Note: the PDK is modified. The flow below ran on ASAP7 with modified .lib files, in which the cells' delays, pin capacitances and power were randomly rescaled. The results are therefore not those of the original ASAP7. The other PDK files (.lef, .gds, wire RC) are unchanged.

==> src/rtl/uart_vga_pkg.sv <==
// Shared constants and state type for the UART bit-display RAM write side.
package uart_vga_pkg;

    localparam int unsigned UART_VGA_ROW_BYTES = 20;
    localparam int unsigned UART_VGA_ROWS      = 64;
    localparam int unsigned UART_VGA_RAM_BYTES = 1280;

    typedef enum logic {
        RUN   = 1'b0,
        CLEAR = 1'b1
    } uart_vga_wr_state_t;

    // Row start address: row*20 built from shifts so it stays adder-only.
    function automatic logic [10:0] row_base(input logic [5:0] row);
        logic [10:0] r;
        r = {5'b0, row};
        return (r << 4) + (r << 2);
    endfunction

endpackage

==> src/rtl/uart_vga_writer.sv <==
// UART byte stream to display-RAM write port, with row/screen cursor.
// Optional full-RAM zero fill is compiled in with UART_VGA_WRITER_CLEAR_EN.
module uart_vga_writer
    import uart_vga_pkg::*;
#(
    parameter int unsigned ROW_BYTES = UART_VGA_ROW_BYTES,
    parameter int unsigned ROWS      = UART_VGA_ROWS
) (
    input  logic        clk,
    input  logic        rst,
    input  logic [7:0]  in_data,
    input  logic        in_valid,
    input  logic        in_last,
    output logic        in_ready,
    input  logic        clear_req,
    output logic        busy,
    output logic [31:0] write_address,
    output logic [7:0]  ram_in,
    output logic        we,
    output logic [5:0]  cursor_row,
    output logic [4:0]  cursor_byte
);

    localparam logic [4:0] LAST_BYTE = 5'(ROW_BYTES - 1);
    localparam logic [5:0] LAST_ROW  = 6'(ROWS - 1);

    logic        accept;
    logic [10:0] cursor_addr;
    logic [5:0]  adv_row;
    logic [4:0]  adv_byte;

    logic        we_n;
    logic [7:0]  ram_in_n;
    logic [31:0] addr_n;
    logic [5:0]  row_n;
    logic [4:0]  byte_n;

    assign cursor_addr = row_base(cursor_row) + {6'b0, cursor_byte};

`ifdef UART_VGA_WRITER_CLEAR_EN
    localparam logic [10:0] SWEEP_END = 11'(UART_VGA_RAM_BYTES);

    uart_vga_wr_state_t state, state_n;
    logic [10:0]        sweep, sweep_n;

    assign in_ready = (state == RUN) && !clear_req;
    assign busy     = (state == CLEAR);
`else
    logic unused_clear_req;

    assign unused_clear_req = clear_req;
    assign in_ready         = 1'b1;
    assign busy             = 1'b0;
`endif

    assign accept = in_valid && in_ready;

    // Cursor position after an accepted byte; in_last forces the home position.
    always_comb begin
        adv_row  = cursor_row;
        adv_byte = cursor_byte;
        if (in_last) begin
            adv_row  = '0;
            adv_byte = '0;
        end else if (cursor_byte == LAST_BYTE) begin
            adv_byte = '0;
            adv_row  = (cursor_row == LAST_ROW) ? '0 : cursor_row + 6'd1;
        end else begin
            adv_byte = cursor_byte + 5'd1;
        end
    end

    // Next-state and next-output selection for byte writes and the clear sweep.
    always_comb begin
        we_n     = 1'b0;
        ram_in_n = ram_in;
        addr_n   = write_address;
        row_n    = cursor_row;
        byte_n   = cursor_byte;
`ifdef UART_VGA_WRITER_CLEAR_EN
        state_n  = state;
        sweep_n  = sweep;
`endif

        if (accept) begin
            we_n     = 1'b1;
            ram_in_n = in_data;
            addr_n   = {21'b0, cursor_addr};
            row_n    = adv_row;
            byte_n   = adv_byte;
        end

`ifdef UART_VGA_WRITER_CLEAR_EN
        // Entry from RUN already issues address 0, so the counter starts at 1;
        // after reset it starts at 0 with no write pending.
        case (state)
            RUN: begin
                if (clear_req) begin
                    state_n  = CLEAR;
                    we_n     = 1'b1;
                    ram_in_n = '0;
                    addr_n   = '0;
                    sweep_n  = 11'd1;
                end
            end
            CLEAR: begin
                if (sweep == SWEEP_END) begin
                    state_n = RUN;
                    row_n   = '0;
                    byte_n  = '0;
                end else begin
                    we_n     = 1'b1;
                    ram_in_n = '0;
                    addr_n   = {21'b0, sweep};
                    sweep_n  = sweep + 11'd1;
                end
            end
            default: state_n = RUN;
        endcase
`endif
    end

`ifdef UART_VGA_WRITER_CLEAR_EN
    // FSM state and sweep counter; reset restarts a full zero fill.
    always_ff @(posedge clk) begin
        if (rst) begin
            state <= CLEAR;
            sweep <= '0;
        end else begin
            state <= state_n;
            sweep <= sweep_n;
        end
    end
`endif

    // Registered RAM write port and cursor.
    always_ff @(posedge clk) begin
        if (rst) begin
            we            <= 1'b0;
            ram_in        <= '0;
            write_address <= '0;
            cursor_row    <= '0;
            cursor_byte   <= '0;
        end else begin
            we            <= we_n;
            ram_in        <= ram_in_n;
            write_address <= addr_n;
            cursor_row    <= row_n;
            cursor_byte   <= byte_n;
        end
    end

endmodule
==> config.mk <==
export PLATFORM = asap7
export DESIGN_NAME = uart_vga_writer
export DESIGN_NICKNAME = d
export VERILOG_FILES = /design/src/rtl/uart_vga_pkg.sv /design/src/rtl/uart_vga_writer.sv
export SDC_FILE = /design/constraint.sdc
export NUM_CORES = 1
export LEC_CHECK = 0
export ABC_AREA = 1
export BUFFER_PORTS_ARGS = -buffer_cell BUFx2_ASAP7_75t_R
export CORE_UTILIZATION = 47
export CORNER = WC
export DETAILED_ROUTE_END_ITERATION = 12
export GPL_TIMING_DRIVEN = 0
export PLACE_DENSITY = 0.79
export REMOVE_ABC_BUFFERS = 1
export SLEW_MARGIN = 20
export SYNTH_ARGS = -nofsm -noshare
export SYNTH_HDL_FRONTEND = slang
export SYNTH_SLANG_ARGS = --single-unit
export WC_NLDM_LIB_FILES = /design/modified/asap7sc7p5t_AO_RVT_SS_nldm_211120.lib /design/modified/asap7sc7p5t_INVBUF_RVT_SS_nldm_220122.lib /design/modified/asap7sc7p5t_OA_RVT_SS_nldm_211120.lib /design/modified/asap7sc7p5t_SIMPLE_RVT_SS_nldm_211120.lib /design/modified/asap7sc7p5t_SEQ_RVT_SS_nldm_220123.lib
==> constraint.sdc <==
# times in ps, capacitances in fF
create_clock -name clk -period 380 [get_ports clk]
set_input_delay 57 -clock clk [delete_from_list [all_inputs] [get_ports clk]]
set_output_delay 57 -clock clk [all_outputs]
set_load 1 [all_outputs]
==> asap7_excerpts/config.mk <==
# Some lines of asap7/config.mk
# The design's config.mk overrides what is set with ?=.
export DONT_USE_CELLS          = *x1p*_ASAP7* *xp*_ASAP7*
export DONT_USE_CELLS          += SDF* ICG*
export IO_PLACER_H             ?= M4
export IO_PLACER_V             ?= M5
export MIN_ROUTING_LAYER       ?= M2
export MIN_CLK_ROUTING_LAYER   ?= M4
export MAX_ROUTING_LAYER       ?= M7
==> asap7_excerpts/tech.lef <==
# Some lines of asap7/lef/asap7_tech_1x_201209.lef
LAYER M1
  TYPE ROUTING ;
  DIRECTION VERTICAL ;
  PITCH 0.036 ;
  WIDTH 0.018 ;
END M1
LAYER M2
  TYPE ROUTING ;
  DIRECTION HORIZONTAL ;
  WIDTH 0.018 ;
  PITCH 0.045 0.036 ;
END M2
LAYER M3
  TYPE ROUTING ;
  DIRECTION VERTICAL ;
  PITCH 0.036 ;
  WIDTH 0.018 ;
END M3
LAYER M4
  TYPE ROUTING ;
  DIRECTION HORIZONTAL ;
  PITCH 0.048 ;
  WIDTH 0.024 ;
END M4
LAYER M5
  TYPE ROUTING ;
  DIRECTION VERTICAL ;
  PITCH 0.048 ;
  WIDTH 0.024 ;
END M5
LAYER M6
  TYPE ROUTING ;
  DIRECTION HORIZONTAL ;
  PITCH 0.064 ;
  WIDTH 0.032 ;
END M6
LAYER M7
  TYPE ROUTING ;
  DIRECTION VERTICAL ;
  PITCH 0.064 ;
  WIDTH 0.032 ;
  TYPE ROUTING ;
  DIRECTION VERTICAL ;
END M7
# Some lines of asap7/lef/asap7sc7p5t_28_R_1x_220121a.lef
SITE asap7sc7p5t
  CLASS CORE ;
  SIZE 0.054 BY 0.270 ;
END asap7sc7p5t
==> asap7_excerpts/setRC.tcl <==
# Some lines of asap7/setRC.tcl
# kohm/um and fF/um, for estimates until the routed wires are extracted.
set_layer_rc -layer M2 -resistance 4.62311E-02 -capacitance 1.84542E-01
set_layer_rc -layer M3 -resistance 3.63251E-02 -capacitance 1.53955E-01
set_layer_rc -layer M4 -resistance 2.03083E-02 -capacitance 1.89434E-01
set_layer_rc -layer M5 -resistance 1.93005E-02 -capacitance 1.71593E-01
set_layer_rc -layer M6 -resistance 1.18619E-02 -capacitance 1.76146E-01
set_layer_rc -layer M7 -resistance 1.25311E-02 -capacitance 1.47030E-01
set_wire_rc -signal -resistance 3.23151E-02 -capacitance 1.73323E-01
set_wire_rc -clock -resistance 5.13971E-02 -capacitance 1.44549E-01
==> asap7_excerpts/modified/cells.lib <==
/* modified .lib (not the original values) */
/* Excerpt of the modified library that the flow read. Cells: for some kinds of gate, the type with
   the most instances after synthesis (run 1). Some cells of the worst setup path after synthesis
   (run 1) are included. Some of that path's arcs have their delay table, with only the index points
   near the path's slews and loads. Of an arc's conditions, only those that set its delay on the
   path are kept. The other tables are samples, cut to their first index points. All files have the
   units and conditions of the first. Other cells, attributes and tables are omitted. */
/* /design/modified/asap7sc7p5t_AO_RVT_SS_nldm_211120.lib (modified) */
library (asap7sc7p5t_AO_RVT_SS_nldm_211120) {
  delay_model : table_lookup;
  capacitive_load_unit (1,ff);
  leakage_power_unit : "1pW";
  time_unit : "1ps";
  voltage_unit : "1V";
  input_threshold_pct_fall : 50;
  input_threshold_pct_rise : 50;
  nom_voltage : 0.63;
  output_threshold_pct_fall : 50;
  output_threshold_pct_rise : 50;
  slew_lower_threshold_pct_fall : 10;
  slew_lower_threshold_pct_rise : 10;
  slew_upper_threshold_pct_fall : 90;
  slew_upper_threshold_pct_rise : 90;
  lu_table_template (delay_template_7x7_x1) {
    variable_1 : input_net_transition;
    variable_2 : total_output_net_capacitance;
  }
  cell (AOI21x1_ASAP7_75t_R) {
    area : 0.11664;
    leakage_power () {
      value : 2658.89;
    }
    pin (Y) {
      direction : output;
      function : "(!A1 * !B) + (!A2 * !B)";
      max_capacitance : 23.04;
      timing () {
        related_pin : "A2";
        timing_sense : negative_unate;
        timing_type : combinational;
        cell_rise (delay_template_7x7_x1) {
          index_1 ("5, 10, 20");
          index_2 ("0.36, 0.72, 1.44, 2.88");
          values ( \
            "8.25719, 9.79308, 12.834, 18.8738", \
            "9.17895, 10.7278, 13.779, 19.8395", \
            "10.8398, 12.4226, 15.473, 21.5696" \
          );
        }
      }
    }
    pin (A1) {
      direction : input;
      capacitance : 0.844149;
    }
    pin (A2) {
      direction : input;
      capacitance : 0.725989;
    }
    pin (B) {
      direction : input;
      capacitance : 0.874407;
    }
  }
}
/* /design/modified/asap7sc7p5t_INVBUF_RVT_SS_nldm_220122.lib (modified) */
library (asap7sc7p5t_INVBUF_RVT_SS_nldm_211120) {
  lu_table_template (delay_template_7x7_x1) {
    variable_1 : input_net_transition;
    variable_2 : total_output_net_capacitance;
  }
  power_lut_template (power_template_7x7_x1) {
    variable_1 : input_transition_time;
    variable_2 : total_output_net_capacitance;
  }
  cell (BUFx2_ASAP7_75t_R) {
    area : 0.0729;
    leakage_power () {
      value : 4884.48;
    }
    pin (Y) {
      direction : output;
      function : "A";
      max_capacitance : 92.16;
      timing () {
        related_pin : "A";
        timing_sense : positive_unate;
        timing_type : combinational;
        cell_rise (delay_template_7x7_x1) {
          index_1 ("5, 10");
          index_2 ("1.44, 2.88");
          values ( \
            "15.3765, 18.714", \
            "16.5716, 19.9241" \
          );
        }
      }
      internal_power () {
        related_pin : "A";
        rise_power (power_template_7x7_x1) {
          index_1 ("5, 10");
          index_2 ("1.44, 2.88, 5.76");
          values ( \
            "0.127349, 0.133149, 0.137688", \
            "0.125588, 0.131194, 0.135782" \
          );
        }
      }
    }
    pin (A) {
      direction : input;
      capacitance : 0.471045;
    }
  }
  cell (INVx1_ASAP7_75t_R) {
    area : 0.04374;
    leakage_power () {
      value : 1838.61;
    }
    pin (Y) {
      direction : output;
      function : "!A";
      max_capacitance : 46.08;
      timing () {
        related_pin : "A";
        timing_sense : negative_unate;
        timing_type : combinational;
        cell_fall (delay_template_7x7_x1) {
          index_1 ("5, 10, 20, 40, 80, 160");
          index_2 ("0.72, 1.44");
          values ( \
            "6.23759, 8.96257", \
            "7.72965, 10.3758", \
            "10.2574, 13.2927", \
            "13.8314, 18.1208", \
            "18.6529, 24.8363", \
            "25.2415, 33.7797" \
          );
        }
      }
    }
    pin (A) {
      direction : input;
      capacitance : 0.578766;
    }
  }
}
/* /design/modified/asap7sc7p5t_OA_RVT_SS_nldm_211120.lib (modified) */
library (asap7sc7p5t_OA_RVT_SS_nldm_211120) {
  lu_table_template (delay_template_7x7_x1) {
    variable_1 : input_net_transition;
    variable_2 : total_output_net_capacitance;
  }
  power_lut_template (power_template_7x7_x1) {
    variable_1 : input_transition_time;
    variable_2 : total_output_net_capacitance;
  }
  cell (OA21x2_ASAP7_75t_R) {
    area : 0.10206;
    leakage_power () {
      value : 6064.5;
    }
    pin (Y) {
      direction : output;
      function : "(A1 * B) + (A2 * B)";
      max_capacitance : 92.16;
      timing () {
        related_pin : "A1";
        timing_sense : positive_unate;
        timing_type : combinational;
        cell_rise (delay_template_7x7_x1) {
          index_1 ("5, 10, 20");
          index_2 ("1.44, 2.88");
          values ( \
            "22.346, 26.6396", \
            "23.479, 27.7786", \
            "26.0337, 30.3128" \
          );
        }
      }
      internal_power () {
        related_pin : "B";
        when : "(!A1 * A2)";
        rise_power (power_template_7x7_x1) {
          index_1 ("5, 10, 20");
          index_2 ("1.44, 2.88");
          values ( \
            "0.195469, 0.204055", \
            "0.192734, 0.201018", \
            "0.188115, 0.195616" \
          );
        }
      }
    }
    pin (A1) {
      direction : input;
      capacitance : 0.548915;
    }
    pin (A2) {
      direction : input;
      capacitance : 0.580929;
    }
    pin (B) {
      direction : input;
      capacitance : 0.568821;
    }
  }
}
/* /design/modified/asap7sc7p5t_SIMPLE_RVT_SS_nldm_211120.lib (modified) */
library (asap7sc7p5t_SIMPLE_RVT_SS_nldm_211120) {
  lu_table_template (delay_template_7x7_x1) {
    variable_1 : input_net_transition;
    variable_2 : total_output_net_capacitance;
  }
  cell (AND2x2_ASAP7_75t_R) {
    area : 0.08748;
    pin (Y) {
      direction : output;
      function : "(A * B)";
      max_capacitance : 92.16;
      timing () {
        related_pin : "B";
        timing_sense : positive_unate;
        timing_type : combinational;
        cell_rise (delay_template_7x7_x1) {
          index_1 ("20, 40, 80");
          index_2 ("1.44, 2.88, 5.76");
          values ( \
            "22.6751, 26.5849, 33.4954", \
            "27.0166, 30.9106, 37.8058", \
            "33.3743, 37.3832, 44.4107" \
          );
        }
      }
    }
    pin (A) {
      direction : input;
      capacitance : 0.478821;
    }
    pin (B) {
      direction : input;
      capacitance : 0.524715;
    }
  }
  cell (AND3x1_ASAP7_75t_R) {
    area : 0.08748;
    leakage_power () {
      value : 3890.12;
    }
    pin (Y) {
      direction : output;
      function : "(A * B * C)";
      max_capacitance : 46.08;
    }
    pin (A) {
      direction : input;
      capacitance : 0.587075;
    }
    pin (B) {
      direction : input;
      capacitance : 0.546912;
    }
    pin (C) {
      direction : input;
      capacitance : 0.546067;
    }
  }
  cell (FAx1_ASAP7_75t_R) {
    area : 0.20412;
    leakage_power () {
      value : 4397.33;
    }
    pin (CON) {
      direction : output;
      function : "(!A * !B) + (!A * !CI) + (!B * !CI)";
      max_capacitance : 46.08;
      timing () {
        related_pin : "A";
        timing_sense : negative_unate;
        timing_type : combinational;
        when : "(B * !CI)";
        cell_rise (delay_template_7x7_x1) {
          index_1 ("40, 80, 160");
          index_2 ("1.44, 2.88");
          values ( \
            "47.4644, 65.5738", \
            "57.0491, 75.4407", \
            "70.6485, 92.9754" \
          );
        }
      }
    }
    pin (SN) {
      direction : output;
      function : "(A * B * !CI) + (A * !B * CI) + (!A * B * CI) + (!A * !B * !CI)";
      max_capacitance : 46.08;
    }
    pin (A) {
      direction : input;
      capacitance : 1.64779;
    }
    pin (B) {
      direction : input;
      capacitance : 1.80297;
    }
    pin (CI) {
      direction : input;
      capacitance : 1.36818;
    }
  }
  cell (NAND2x1_ASAP7_75t_R) {
    area : 0.08748;
    leakage_power () {
      value : 2213.18;
    }
    pin (Y) {
      direction : output;
      function : "(!A) + (!B)";
      max_capacitance : 46.08;
      timing () {
        related_pin : "A";
        timing_sense : negative_unate;
        timing_type : combinational;
        cell_fall (delay_template_7x7_x1) {
          index_1 ("80, 160, 320");
          index_2 ("1.44, 2.88, 5.76");
          values ( \
            "29.0334, 38.0579, 53.1334", \
            "37.0039, 49.2024, 68.34", \
            "45.4514, 62.9599, 89.5594" \
          );
        }
      }
    }
    pin (A) {
      direction : input;
      capacitance : 1.03589;
    }
    pin (B) {
      direction : input;
      capacitance : 1.03538;
    }
  }
  cell (NOR2x1_ASAP7_75t_R) {
    area : 0.08748;
    leakage_power () {
      value : 2299.3;
    }
    pin (Y) {
      direction : output;
      function : "(!A * !B)";
      max_capacitance : 46.08;
      timing () {
        related_pin : "A";
        timing_sense : negative_unate;
        timing_type : combinational;
        cell_rise (delay_template_7x7_x1) {
          index_1 ("5, 10, 20");
          index_2 ("0.72, 1.44");
          values ( \
            "12.5502, 16.7353", \
            "14.0191, 18.2353", \
            "16.562, 20.8096" \
          );
        }
      }
    }
    pin (A) {
      direction : input;
      capacitance : 0.987215;
    }
    pin (B) {
      direction : input;
      capacitance : 1.00344;
    }
  }
  cell (TIEHIx1_ASAP7_75t_R) {
    area : 0.04374;
    leakage_power () {
      value : 1.9862;
    }
    pin (H) {
      direction : output;
      function : "1";
    }
  }
  cell (XOR2x2_ASAP7_75t_R) {
    area : 0.16038;
    leakage_power () {
      value : 8426.32;
    }
    pin (Y) {
      direction : output;
      function : "(A * !B) + (!A * B)";
      max_capacitance : 92.16;
      timing () {
        related_pin : "A";
        timing_sense : positive_unate;
        timing_type : combinational;
        when : "!B";
        cell_rise (delay_template_7x7_x1) {
          index_1 ("5, 10");
          index_2 ("1.44, 2.88");
          values ( \
            "34.6644, 41.0715", \
            "36.1929, 42.5863" \
          );
        }
      }
    }
    pin (A) {
      direction : input;
      capacitance : 0.999761;
    }
    pin (B) {
      direction : input;
      capacitance : 1.06336;
    }
  }
}
/* /design/modified/asap7sc7p5t_SEQ_RVT_SS_nldm_220123.lib (modified) */
library (asap7sc7p5t_SEQ_RVT_SS_nldm_220123) {
  lu_table_template (delay_template_7x7) {
    variable_1 : input_net_transition;
    variable_2 : total_output_net_capacitance;
  }
  power_lut_template (passive_power_template_7x1) {
    variable_1 : input_transition_time;
  }
  cell (DFFHQNx1_ASAP7_75t_R) {
    area : 0.2916;
    leakage_power () {
      value : 7524.29;
    }
    pin (QN) {
      direction : output;
      function : "IQN";
      max_capacitance : 46.08;
      timing () {
        related_pin : "CLK";
        timing_sense : non_unate;
        timing_type : rising_edge;
        cell_rise (delay_template_7x7) {
          index_1 ("5, 10, 20");
          index_2 ("5.76, 11.52, 23.04");
          values ( \
            "74.9074, 100.747, 151.027", \
            "76.1342, 101.976, 152.255", \
            "78.6359, 104.472, 154.754" \
          );
        }
      }
    }
    pin (CLK) {
      direction : input;
      capacitance : 0.531499;
      internal_power () {
        when : "(!D * !QN)";
        fall_power (passive_power_template_7x1) {
          index_1 ("5, 10");
          values ( \
            "0.609258, 0.606419" \
          );
        }
      }
    }
    pin (D) {
      direction : input;
      capacitance : 0.624424;
    }
    ff (IQN,IQNN) {
      clocked_on : "CLK";
      next_state : "!D";
    }
  }
}
(results with the modified .lib)
### After elaboration in Yosys (flattened, before gate mapping)

Index checks and enable logic that the tools add are counted.

* logic and storage cells: 19
* input port bits: 13
* register bits after elaboration: 31

* add/subtract/negate cells: 4
* equality and inequality tests: 2
* muxes and demuxes: 6
* reductions and logical operators: 2

Operator list (number)
* 2-to-1 mux 6 bit: 3
* adder 10 x 8 -> 11 bit: 1
* adder 11 x 5 -> 11 bit: 1
* 2-to-1 mux 5 bit: 2
* adder 6 x 1 -> 6 bit, second input constant: 1
* equality test 6 bit, second input constant: 1
* adder 5 x 1 -> 5 bit, second input constant: 1
* equality test 5 bit, second input constant: 1
* AND reduction 2 bit: 1
* nonzero test 2 bit: 1
* 2-to-1 mux 1 bit: 1

### Logic depth before layout (Yosys ltp)

Gate-level depths: netlist (run 1).

* depth after elaboration: 4
* mapped depth: 11
* depth with buffers taken out: 11

### Least setup slack after synthesis (run 1)

Ideal clock, no wire load.

* path kind: reg2reg
* from: reg cursor_row[0]
* to: reg write_address[8]
* setup slack: -33.2 ps
* arrival: 393.9 ps
* library setup time: 19.3 ps
* cell stages (with the launch flop): 10
* data required time: 360.7 ps
* cells stage by stage: DFFHQNx1 FAx1 NAND2x1 FAx1 INVx1 AO21x1 AOI21x1 AND2x2 INVx1 AOI21x1

* word-level cells in the longest chain between the ends: 2

RTL lines
* start, declared: line uart_vga_writer.sv:20 `output logic [5:0] cursor_row,`
* start signal, assigned: line uart_vga_writer.sv:148 `cursor_row <= row_n;`
* adder 10 x 8 -> 11 bit: line uart_vga_pkg.sv:17 `return (r << 4) + (r << 2);`
* adder 11 x 5 -> 11 bit: line uart_vga_writer.sv:38 `assign cursor_addr = row_base(cursor_row) + {6'b0, cursor_byte};`
* end signal, assigned: line uart_vga_writer.sv:147 `write_address <= addr_n;`
* end, declared: line uart_vga_writer.sv:17 `output logic [31:0] write_address,`

No other way between the ends.
A chain may end at the register's enable or synchronous reset.

### Final worst setup path (run 1)

* from: reg cursor_row[2]
* to: reg write_address[8]

Same word-level chain as after synthesis.

### Cells and area after synthesis (run 1), for the excerpt's cell types

Cells by type
* INVx1: number 41, area of all instances 1.793 um^2
* DFFHQNx1: number 31, area of all instances 9.040 um^2
* BUFx2: number 31, area of all instances 2.260 um^2
* OA21x2: number 29, area of all instances 2.960 um^2
* AOI21x1: number 16, area of all instances 1.866 um^2
* AND3x1: number 14, area of all instances 1.225 um^2
* NOR2x1: number 13, area of all instances 1.137 um^2
* AND2x2: number 11, area of all instances 0.962 um^2
* NAND2x1: number 10, area of all instances 0.875 um^2
* FAx1: number 3, area of all instances 0.612 um^2
* XOR2x2: number 3, area of all instances 0.481 um^2
* TIEHIx1: number 1, area of all instances 0.044 um^2
* types not in the excerpt (17): number 42, area of all instances 4.461 um^2
* all cells: number 245, area of all instances 27.717 um^2

### Slew, load and delay along the worst setup path after synthesis (run 1)

Ideal clock, no wire load.

* path kind: reg2reg
* launch clock arrival: 0.0 ps

Arc by arc
* DFFHQNx1: pins CLK to QN, edges rise to rise, slew at the input 0.0 ps, output load 5.78 fF, cell delay 73.8 ps
* FAx1: pins A to SN, edges rise to rise, slew at the input 66.3 ps, output load 3.08 fF, cell delay 130.0 ps
* NAND2x1: pins A to Y, edges rise to fall, slew at the input 153.3 ps, output load 1.64 fF, cell delay 38.0 ps
* FAx1: pins A to CON, edges fall to rise, slew at the input 40.7 ps, output load 2.25 fF, cell delay 57.8 ps
* INVx1: pins A to Y, edges rise to fall, slew at the input 94.3 ps, output load 0.43 fF, cell delay 17.2 ps
* AO21x1: pins B to Y, edges fall to fall, slew at the input 19.1 ps, output load 0.72 fF, cell delay 22.9 ps
* AOI21x1: pins A2 to Y, edges fall to rise, slew at the input 10.1 ps, output load 1.83 fF, cell delay 15.4 ps
* AND2x2: pins B to Y, edges rise to rise, slew at the input 24.9 ps, output load 0.58 fF, cell delay 21.4 ps
* INVx1: pins A to Y, edges rise to fall, slew at the input 8.9 ps, output load 0.72 fF, cell delay 7.4 ps
* AOI21x1: pins A2 to Y, edges fall to rise, slew at the input 7.9 ps, output load 0.62 fF, cell delay 9.9 ps

* arrival: 393.9 ps
* data required time: 360.7 ps
* setup slack: -33.2 ps

(results with the modified .lib)
==> results of run 1 <==
==> cells in the mapped netlist, types with 2 or more instances <==
cell type  instances
NOR2x1            13
OA21x2            29
INVx4              2
DFFHQNx1          31
AND2x2            11
AO21x1            15
AND3x1            14
AOI211x1           2
BUFx2             31
INVx2              8
OAI21x1            2
INVx1             41
AOI22x1            2
NAND2x1           10
XOR2x2             3
FAx1               3
AOI21x1           16
==> sequential cells by signal (all words and copies together), names as in the netlist <==
| name | count |
|---|---|
| write_address | 11 |
| we | 1 |
| ram_in | 8 |
| cursor_row | 6 |
| cursor_byte | 5 |
==> per-stage QoR <==
stage / power [W] / hold slack, ps / area (sq um) / setup TNS (ps)
3_3_place_gp: 0.000134 / 55.5 / 30.7 / -185
2_1_floorplan: 0.000128 / 52.0 / 26.0 / -85.2
4_1_cts: 0.000179 / 25.8 / 31.5 / 0
3_5_place_dp: 0.000135 / 54.9 / 30.7 / -211
6_report: 0.000178 / 27.8 / 31.6 / 0
5_1_grt: 0.000183 / 26.0 / 31.6 / -0.0290
==> routing by layer <==
layer	global-route usage	vias to the layer above	wire length (um)
M1	-	782	-
M5	0.0305	0	26
M3	0.119	112	205
M4	0.0383	37	58
M7	0	-	0
M6	0	0	0
M2	0.128	940	158
==> area by class of cell <==
type                       count  area [sq um]  area share
multi-input combinational    127          13.4       0.425
inverter                      52          2.51      0.0794
clock buffer                   6         0.481      0.0152
tap                           56          1.63      0.0517
clock inverter                 2         0.175     0.00554
tie                           23          1.01      0.0318
timing repair buffer          45          3.32       0.105
sequential                    31          9.05       0.287
==> cells by family (layout without fill, tap and decap cells) <==
group | Yosys count | after routing | share of synthesized area
other cells | 2 | 23 | 0.00316
flops | 31 | 31 | 0.326
buf+inv | 85 | 105 | 0.187
simple gates | 50 | 50 | 0.162
compound gates | 68 | 68 | 0.264
xor+xnor | 6 | 6 | 0.0358
fa+ha+maj | 3 | 3 | 0.0221
==> layout by cell type, fill, tap and decap left out <==
cell type,instances
TIEHIx1,1
AND3x1,14
AOI22x1,2
AOI211x1,2
TIELOx1,22
BUFx3,3
INVx3,2
INVx5,1
OA21x2,29
XOR2x1,1
BUFx2,47
AND2x2,11
INVx2,8
BUFx5,1
AO21x2,1
INVx1,41
OAI21x1,2
XNOR2x2,1
DFFHQNx2,1
NAND2x1,10
NOR2x2,1
INVx4,2
FAx1,3
NOR2x1,13
AOI221x1,1
DFFHQNx1,30
AO21x1,15
XNOR2x1,1
XOR2x2,3
AND2x4,1
AOI21x1,16
==> power by group <==
group	total (W)	internal, W	switching [W]
logic	0.0000230	0.0000119	0.0000104
clock network	0.0000468	0.0000164	0.0000303
registers	0.000108	0.000107	0.00000116
==> how the worst min path moves through the flow <==
stage                                         startpoint                             end  slack [ps]  cells after the start
after CTS                                            rst  write_address[10]$_SDFFE_PP0P_          26                      2
final                                                rst  write_address[10]$_SDFFE_PP0P_          28                      2
after floorplan                                      rst  write_address[10]$_SDFFE_PP0P_          52                      1
after global routing                          in_data[6]          ram_in[6]$_SDFFE_PP0P_          26                      2
after detailed placement  write_address[10]$_SDFFE_PP0P_  write_address[10]$_SDFFE_PP0P_          55                      1
after global placement    write_address[10]$_SDFFE_PP0P_  write_address[10]$_SDFFE_PP0P_          55                      1
==> what timing repair did <==
item                                    CTS  global route
endpoints found under the setup margin    4             2
resized for setup                         0             1
pin swaps                                 1             1
setup buffers                             2             1
cloned                                    0             0
==> critical path: stages (launching register included) <==
cell      delay [ps]
DFFHQNx1          80
FAx1              79
BUFx3             24
NAND2x1           16
FAx1              53
INVx1             18
AO21x1            23
AOI21x1           17
AND2x2            22
INVx1              8
AOI21x1           10
==> results.toml, run 1 <==
[worst_setup_path]
crit_start = "cursor_row[2]$_SDFFE_PP0P_"
r2r_cells = 10
r2r_slack_ps = 20
critical_path.endpoint = "write_address[8]$_SDFFE_PP0P_"
cp_max_fo = 5
cp.required_ps = 417
cp.arrival_ps = 397
worstReg2RegStart = "cursor_row[2]$_SDFFE_PP0P_"
crit_type = "reg2reg"
worstSetupStartpointType = "flip-flop"
end_kind = "flip-flop"
crit-reg2reg-capture = "write_address[8]$_SDFFE_PP0P_"

[routing]
routed_via_density = 5.47
postRouteWirelength_um = 447
drc = 0
drt-initial-drc-count = 16
drtPass1Iterations = 2
routed-via-count = 1871
ant_nets = 0
routedWlPerCell_um = 1.31

[cts]
cts_sinks = 31
cts_buffers = 5
clk_latency_ps = 47
cts_tree = "done"
ctsHoldBuffers = 0
path_clk_slew_ps = 33
root_buffer = "BUFx2"
clk_path_buf_depth = 2
htree_levels = 2

[timing]
drv_slew = 0
fmax_mhz = 2770
final.min_clock_period_ps = 360
worst_slew_pin_slew_ps = 188
fin_skew_ps = 4.89
worst_slack_ps = 19.6
finalCritPeriodShare = 0.949
setup_violations = 0
finalHoldViolations = 0
slew_headroom = 0.412

[global_routing]
grt_pass1_vias = 1830
grt_pass1_wl_um = 747
grt.total_usage = 0.0641
grt_max_degree = 23
grt_overflow = 0

[synthesis]
syn_area_per_cell_sq_um = 0.113
synth.cell_area_sq_um = 27.7
synth.top_cell.area_share = 0.326
yosys.area.top_type = "DFFHQNx1"
synthTopCellsByArea = "DFFHQNx1, OA21x2, BUFx2"
synth-seq-area-share = 0.326
ys_types = 29
ys_warn_count = 1
postSynth.asyncResetShare = 0
synth_cells = 245
synth_ff_type = "DFFHQNx1"
synth-seq-cells = 31

[die]
dieWidth_um = 9.68
die_area_sq_um = 93.7
die_h_um = 9.68
initial_utilization = 0.482
fp-row-count = 28
ios = 67
core_area_sq_um = 57.6

[final_layout]
drive_above_1_share = 0.392
layout.cells.non_filler = 342
n_antenna_cell = 0
fin_util = 0.549
nFillCells = 354
area_delta_synth_final_pct = 14.0
finalNetCount = 301

[run]
max_cap_violations = 0

[power]
peakVddDrop_mv = 1.37
pwr_density_cell_nw_per_um2 = 5630
p_leak_nw = 950

[status]
outcome = "finished, final reports clean"

[placement]
dp_cells = 331
place_congestion = 0.530
dpl.hpwl_um = 362
portBuffers = 42
place_ws_ps = -65.8

[min_path]
hold_path_class = "in2reg"
No activity file was read; power rests on OpenSTA's default activity.
==> inputs of run 2 (changes only) <==
--- a/config.mk
+++ b/config.mk
@@ -9,3 +9,3 @@
 export BUFFER_PORTS_ARGS = -buffer_cell BUFx2_ASAP7_75t_R
-export CORE_UTILIZATION = 47
+export CORE_UTILIZATION = 52
 export CORNER = WC
@@ -13,3 +13,3 @@
 export GPL_TIMING_DRIVEN = 0
-export PLACE_DENSITY = 0.79
+export PLACE_DENSITY = 0.83
 export REMOVE_ABC_BUFFERS = 1
==> constraint.sdc (replaced) <==
# times in ps, capacitances in fF
create_clock -name clk -period 390 [get_ports clk]
set_input_delay 39 -clock clk [delete_from_list [all_inputs] [get_ports clk]]
set_output_delay 39 -clock clk [all_outputs]
set_load 1 [all_outputs]
(results with the modified .lib)
==> run 2 against run 1 <==
Compared with the run above:
- die area decreased by 7.7%
- non-clock buffer count decreased by 1
- clock skew increased by 0.22 ps
- combinational power decreased by 3%
- worst hold slack got worse by 18 ps
- sequential power about the same
- clock-buffer cell count unchanged
- critical path depth unchanged
- register-to-register slack about the same
- flip-flop and latch count unchanged
- final area decreased by 0.46%
==> results.toml, run 2 (same netlist as run 1, synthesis figures left out) <==
[routing]
drt-initial-drc-count = 29
routed-via-count = 1891
routedWlPerCell_um = 1.27
postRouteWirelength_um = 429
drtPass1Iterations = 2
routed_via_density = 5.61
drc = 0
ant_nets = 0

[min_path]
hold_depth = 2
hold_path_class = "in2reg"
min_from = "rst"
min_delay_worst_endpoint = "write_address[10]$_SDFFE_PP0P_"

[final_layout]
top_regs = "write_address x11, ram_in x8, cursor_row x6"
fin_util = 0.619
n_antenna_cell = 0
finalNetCount = 300
regMostFlops = "write_address"
final_cell_mix = "BUFx2, INVx1, DFFHQNx1"
nFillCells = 311
drive_above_1_share = 0.386
final_common_cell = "BUFx2"
area_delta_synth_final_pct = 13.5
largest_reg_flops = 11
layout.cells.non_filler = 337

[global_routing]
grt_pass1_vias = 1744
grt_overflow = 0
grt_pass1_wl_um = 716
grt.total_usage = 0.0629
grt_max_degree = 23

[worst_setup_path]
r2r_cells = 10
worstSetupStartpointType = "flip-flop"
end_kind = "flip-flop"
cp.required_ps = 422
crit-reg2reg-capture = "write_address[8]$_SDFFE_PP0P_"
worstReg2RegStart = "cursor_row[2]$_SDFFE_PP0P_"
cp_max_fo = 5
cp.arrival_ps = 404
crit_type = "reg2reg"
r2r_slack_ps = 18

[die]
dieWidth_um = 9.30
fp-row-count = 26
ios = 67
die_area_sq_um = 86.5
initial_utilization = 0.546
die_h_um = 9.30
core_area_sq_um = 50.8

[cts]
root_buffer = "BUFx2"
path_clk_slew_ps = 33
htree_levels = 2
post_cts_resized = 0
cts_tree = "done"
clk_path_buf_depth = 2
cts_sinks = 31
cts_setup_buffers = 2
clk_latency_ps = 47
ctsHoldBuffers = 0
cts_buffers = 5

[placement]
portBuffers = 42
dpl.hpwl_um = 350
place_congestion = 0.500
dp_cells = 327

[timing]
worst_slew_pin_slew_ps = 186
fin_skew_ps = 5.12
final.min_clock_period_ps = 372
finalCritPeriodShare = 0.953
fmax_mhz = 2690
rsz0062_at_grt = "false"
drv_slew = 0
setup_violations = 0
slew_headroom = 0.420
finalHoldViolations = 0

[status]
outcome = "finished, final reports clean"

[run]
max_cap_violations = 0

[power]
p_leak_nw = 948
pwr_density_cell_nw_per_um2 = 5600
peakVddDrop_mv = 1.76
[run 2: how the worst max path moves through the flow]
stage	from	end	slack, ps	depth (start not counted)
after floorplan	cursor_row[0]$_SDFFE_PP0P_	write_address[8]$_SDFFE_PP0P_	-23	9
after global placement	cursor_row[0]$_SDFFE_PP0P_	write_address[8]$_SDFFE_PP0P_	-48	9
after detailed placement	cursor_row[0]$_SDFFE_PP0P_	write_address[8]$_SDFFE_PP0P_	-55	9
after CTS	cursor_row[2]$_SDFFE_PP0P_	write_address[8]$_SDFFE_PP0P_	16	10
after global routing	cursor_row[2]$_SDFFE_PP0P_	write_address[8]$_SDFFE_PP0P_	1	10
final	cursor_row[2]$_SDFFE_PP0P_	write_address[8]$_SDFFE_PP0P_	18	10
[run 2: power breakdown]
group	total [W]	internal (W)	switching, W
combinational	0.0000224	0.0000116	0.0000101
clock	0.0000484	0.0000194	0.0000290
sequential	0.000105	0.000104	0.00000114
total	0.000176	0.000135	0.0000403
[run 2: metrics by stage]
stage | hold slack, ps | power [W] | setup TNS [ps] | setup WS, ps | cell area, sq um
floorplan | 34.0 | 0.000124 | -45.2 | -23.2 | 26.0
global placement | 55.5 | 0.000131 | -143 | -48.2 | 30.5
detailed placement | 55.3 | 0.000131 | -166 | -54.7 | 30.5
CTS | 8.26 | 0.000177 | 0 | 16.1 | 31.4
global route | 8.77 | 0.000180 | 0 | 1.41 | 31.4
finish | 9.39 | 0.000176 | 0 | 18.2 | 31.4
[run 2: cell type report]
| cell class | instances | area (sq um) | area share |
|---|---|---|---|
| Tap cell | 52 | 1.52 | 0.0482 |
| Timing Repair Buffer | 44 | 3.24 | 0.103 |
| Multi-Input combinational cell | 127 | 13.4 | 0.427 |
| Clock inverter | 2 | 0.160 | 0.00510 |
| Clock buffer | 6 | 0.569 | 0.0181 |
| Inverter | 52 | 2.51 | 0.0797 |
| Tie cell | 23 | 1.01 | 0.0320 |
| Sequential cell | 31 | 9.04 | 0.287 |
[run 2: routing by layer]
metal,track usage,up-vias,share of wire,wire [um]
M7,0,-,0,0
M6,0,0,0,0
M5,0.0313,0,0.054,23
M4,0.0267,35,0.089,38
M3,0.114,96,0.45,195
M2,0.137,980,0.40,171
M1,-,780,-,-
[run 2: critical path, stage by stage, from the launching register on]
cell and delay, ps:
DFFHQNx1 81, FAx1 80, BUFx3 24, NAND2x1 17, FAx1 56, INVx1 18, AO21x1 23, AOI21x1 17
AND2x2 22, INVx1 8, AOI21x1 10
==> inputs of run 3 (changes only) <==
ABC_AREA = 0   (was 1)
CORE_UTILIZATION = 53   (was 52)
CTS_CLUSTER_DIAMETER = 15   (was unset)
PLACE_DENSITY = 0.84   (was 0.83)
RECOVER_POWER = 100   (was unset)
(results with the modified .lib)
==> run 3 against run 2 <==
Compared with the run above:
- combinational power shrank 11%
- fmax shrank 2.7%
- wire length grew 22%
- clock power shrank 13%
- power shrank 4.9%
- setup slack lost 10 ps
- first-iteration DRC count grew 79%
- clock-buffer cell count shrank 1
- non-clock buffer count grew 14
- register-to-register slack lost 10 ps
- critical path depth shrank 1
- global-route usage grew 1.3 points
- critical endpoint unchanged
==> results.toml, run 3 <==
[final_layout]
largest_reg_flops = 11
n_antenna_cell = 0
nFillCells = 310
regMostFlops = "write_address"
final_common_cell = "BUFx2"
final_cell_mix = "BUFx2, INVx1, DFFHQNx1"
area_delta_synth_final_pct = 13.8
fin_area_sq_um = 33.8
finalNetCount = 306
drive_above_1_share = 0.423
top_regs = "write_address x11, ram_in x8, cursor_row x6"

[synthesis]
synth_ff_type = "DFFHQNx1"
synth.most_common_cell = "BUFx2"
synth_commonest_cells = "BUFx2, INVx1, DFFHQNx1"
postSynth.asyncResetShare = 0
ys_warn_count = 1
synth-seq-area-share = 0.305
synthTopCellsByArea = "DFFHQNx1, BUFx2, OA211x2"
synth.cell_area_sq_um = 29.7
yosys.area.top_type = "DFFHQNx1"
ys_types = 35
synth.top_cell.area_share = 0.305
synth_cells = 248
syn_area_per_cell_sq_um = 0.120
synth-seq-cells = 31

[routing]
drc = 0
routedWlPerCell_um = 1.51
drt-initial-drc-count = 52
routed_via_density = 5.90
drtPass1Iterations = 3
postRouteWirelength_um = 522
ant_nets = 0
routed-via-count = 2035

[global_routing]
grt_pass1_wl_um = 867
grt_max_degree = 29
grt.total_usage = 0.0754
grt_pass1_vias = 1975
grt_overflow = 0

[timing]
setup_violations = 0
finalCritPeriodShare = 0.980
hold_ws_ps = 13.1
rsz0062_at_grt = "true"
slew_headroom = 0.111
finalHoldViolations = 0
worst_slew_pin_slew_ps = 284
fmax_mhz = 2620
fin_tns_setup_ps = 0
fin_skew_ps = 5.53
drv_slew = 0
final.min_clock_period_ps = 382

[placement]
dpl.hpwl_um = 368
place_area_sq_um = 31.7
portBuffers = 42
place_congestion = 0.493

[cts]
cts_tree = "done"
path_clk_slew_ps = 34
clk_latency_ps = 49
cts_sinks = 31
clk_path_buf_depth = 2
root_buffer = "BUFx2"
cts_buffers = 5
ctsHoldBuffers = 0
htree_levels = 2

[die]
die_area_sq_um = 89.9
die_h_um = 9.48
initial_utilization = 0.546
dieWidth_um = 9.48
ios = 67
fp-row-count = 27
core_area_sq_um = 54.3

[worst_setup_path]
cp_max_fo = 4
cp.required_ps = 434
crit_type = "reg2reg"
cp.arrival_ps = 426
end_kind = "flip-flop"
worstSetupStartpointType = "flip-flop"

[power]
finalPower_w = 0.000167
peakVddDrop_mv = 1.44
pwr_density_cell_nw_per_um2 = 4960
p_leak_nw = 1060

[status]
outcome = "finished, final reports clean"

[min_path]
hold_path_class = "in2reg"

[run]
max_cap_violations = 0
## run 3: path summary, 6_finish.rpt
path | from | end | slack [ps] | cells after the start
min reg2reg | write_address[0]$_SDFFE_PP0P_ | write_address[0]$_SDFFE_PP0P_ | 71 | 2
min | rst | cursor_row[0]$_SDFFE_PP0P_ | 13 | 2
max | cursor_row[0]$_SDFFE_PP0P_ | write_address[8]$_SDFFE_PP0P_ | 8 | 9
max reg2reg | cursor_row[0]$_SDFFE_PP0P_ | write_address[8]$_SDFFE_PP0P_ | 8 | 9
## run 3: area by class of cell
cell class | count | area [sq um] | area share
sequential | 31 | 9.10 | 0.270
inverter | 35 | 1.57 | 0.0467
multi-input combinational | 136 | 15.5 | 0.459
clock inverter | 3 | 0.219 | 0.00648
tie | 23 | 1.01 | 0.0298
timing repair buffer | 58 | 4.43 | 0.131
clock buffer | 5 | 0.365 | 0.0108
tap | 54 | 1.57 | 0.0467
## run 3: critical path, cell delays in order (launching register included)
cell,delay [ps]
DFFHQNx2,77
FAx1,75
BUFx3,24
NAND2x2,18
FAx1,33
BUFx3,26
AOI21x1,17
NOR3x1,24
OR3x1,53
AO221x1,29
## run 3: through the flow
| step | util | setup slack (ps) | instances |
|---|---|---|---|
| after floorplan | - | -152 | 225 |
| after global placement | 0.583 | -202 | 321 |
| after detailed placement | 0.583 | -204 | 321 |
| after CTS | 0.613 | 1.22 | 340 |
| after global routing | 0.621 | -8.30 | 345 |
| final | 0.621 | 7.78 | 345 |
## run 3: power breakdown
group	switching, W	internal [W]	leakage, nW
registers	0.00000167	0.000103	202
clock network	0.0000299	0.0000123	20.5
logic	0.00000962	0.00000959	838
total	0.0000412	0.000125	1060
## run 3: cells by family (layout without fill, tap and decap cells)
kind of cell               count (synthesis)  count (layout)  synth area share
xor gates and xnor gates                  15              15            0.0836
AOI/OAI and AO/OA                         51              51             0.207
other                                      2              23           0.00295
DFF                                       31              31             0.305
adders and majority gates                  3               3            0.0206
and+or+nand+nor                           67              67             0.208
buffers and inverters                     79             101             0.172
## run 3: what timing repair did
action                                  CTS  global route
gates resized for setup                   5             1
cloned                                    0             0
setup buffers                            11             5
pin swaps                                 4             4
endpoints found under the setup margin    7             1
## run 3: layer usage
metal / track usage / wire [um]
M2: 0.150 / 193
M5: 0.0307 / 23
M3: 0.153 / 252
M7: 0 / 0
M6: 0 / 0
M4: 0.0349 / 53
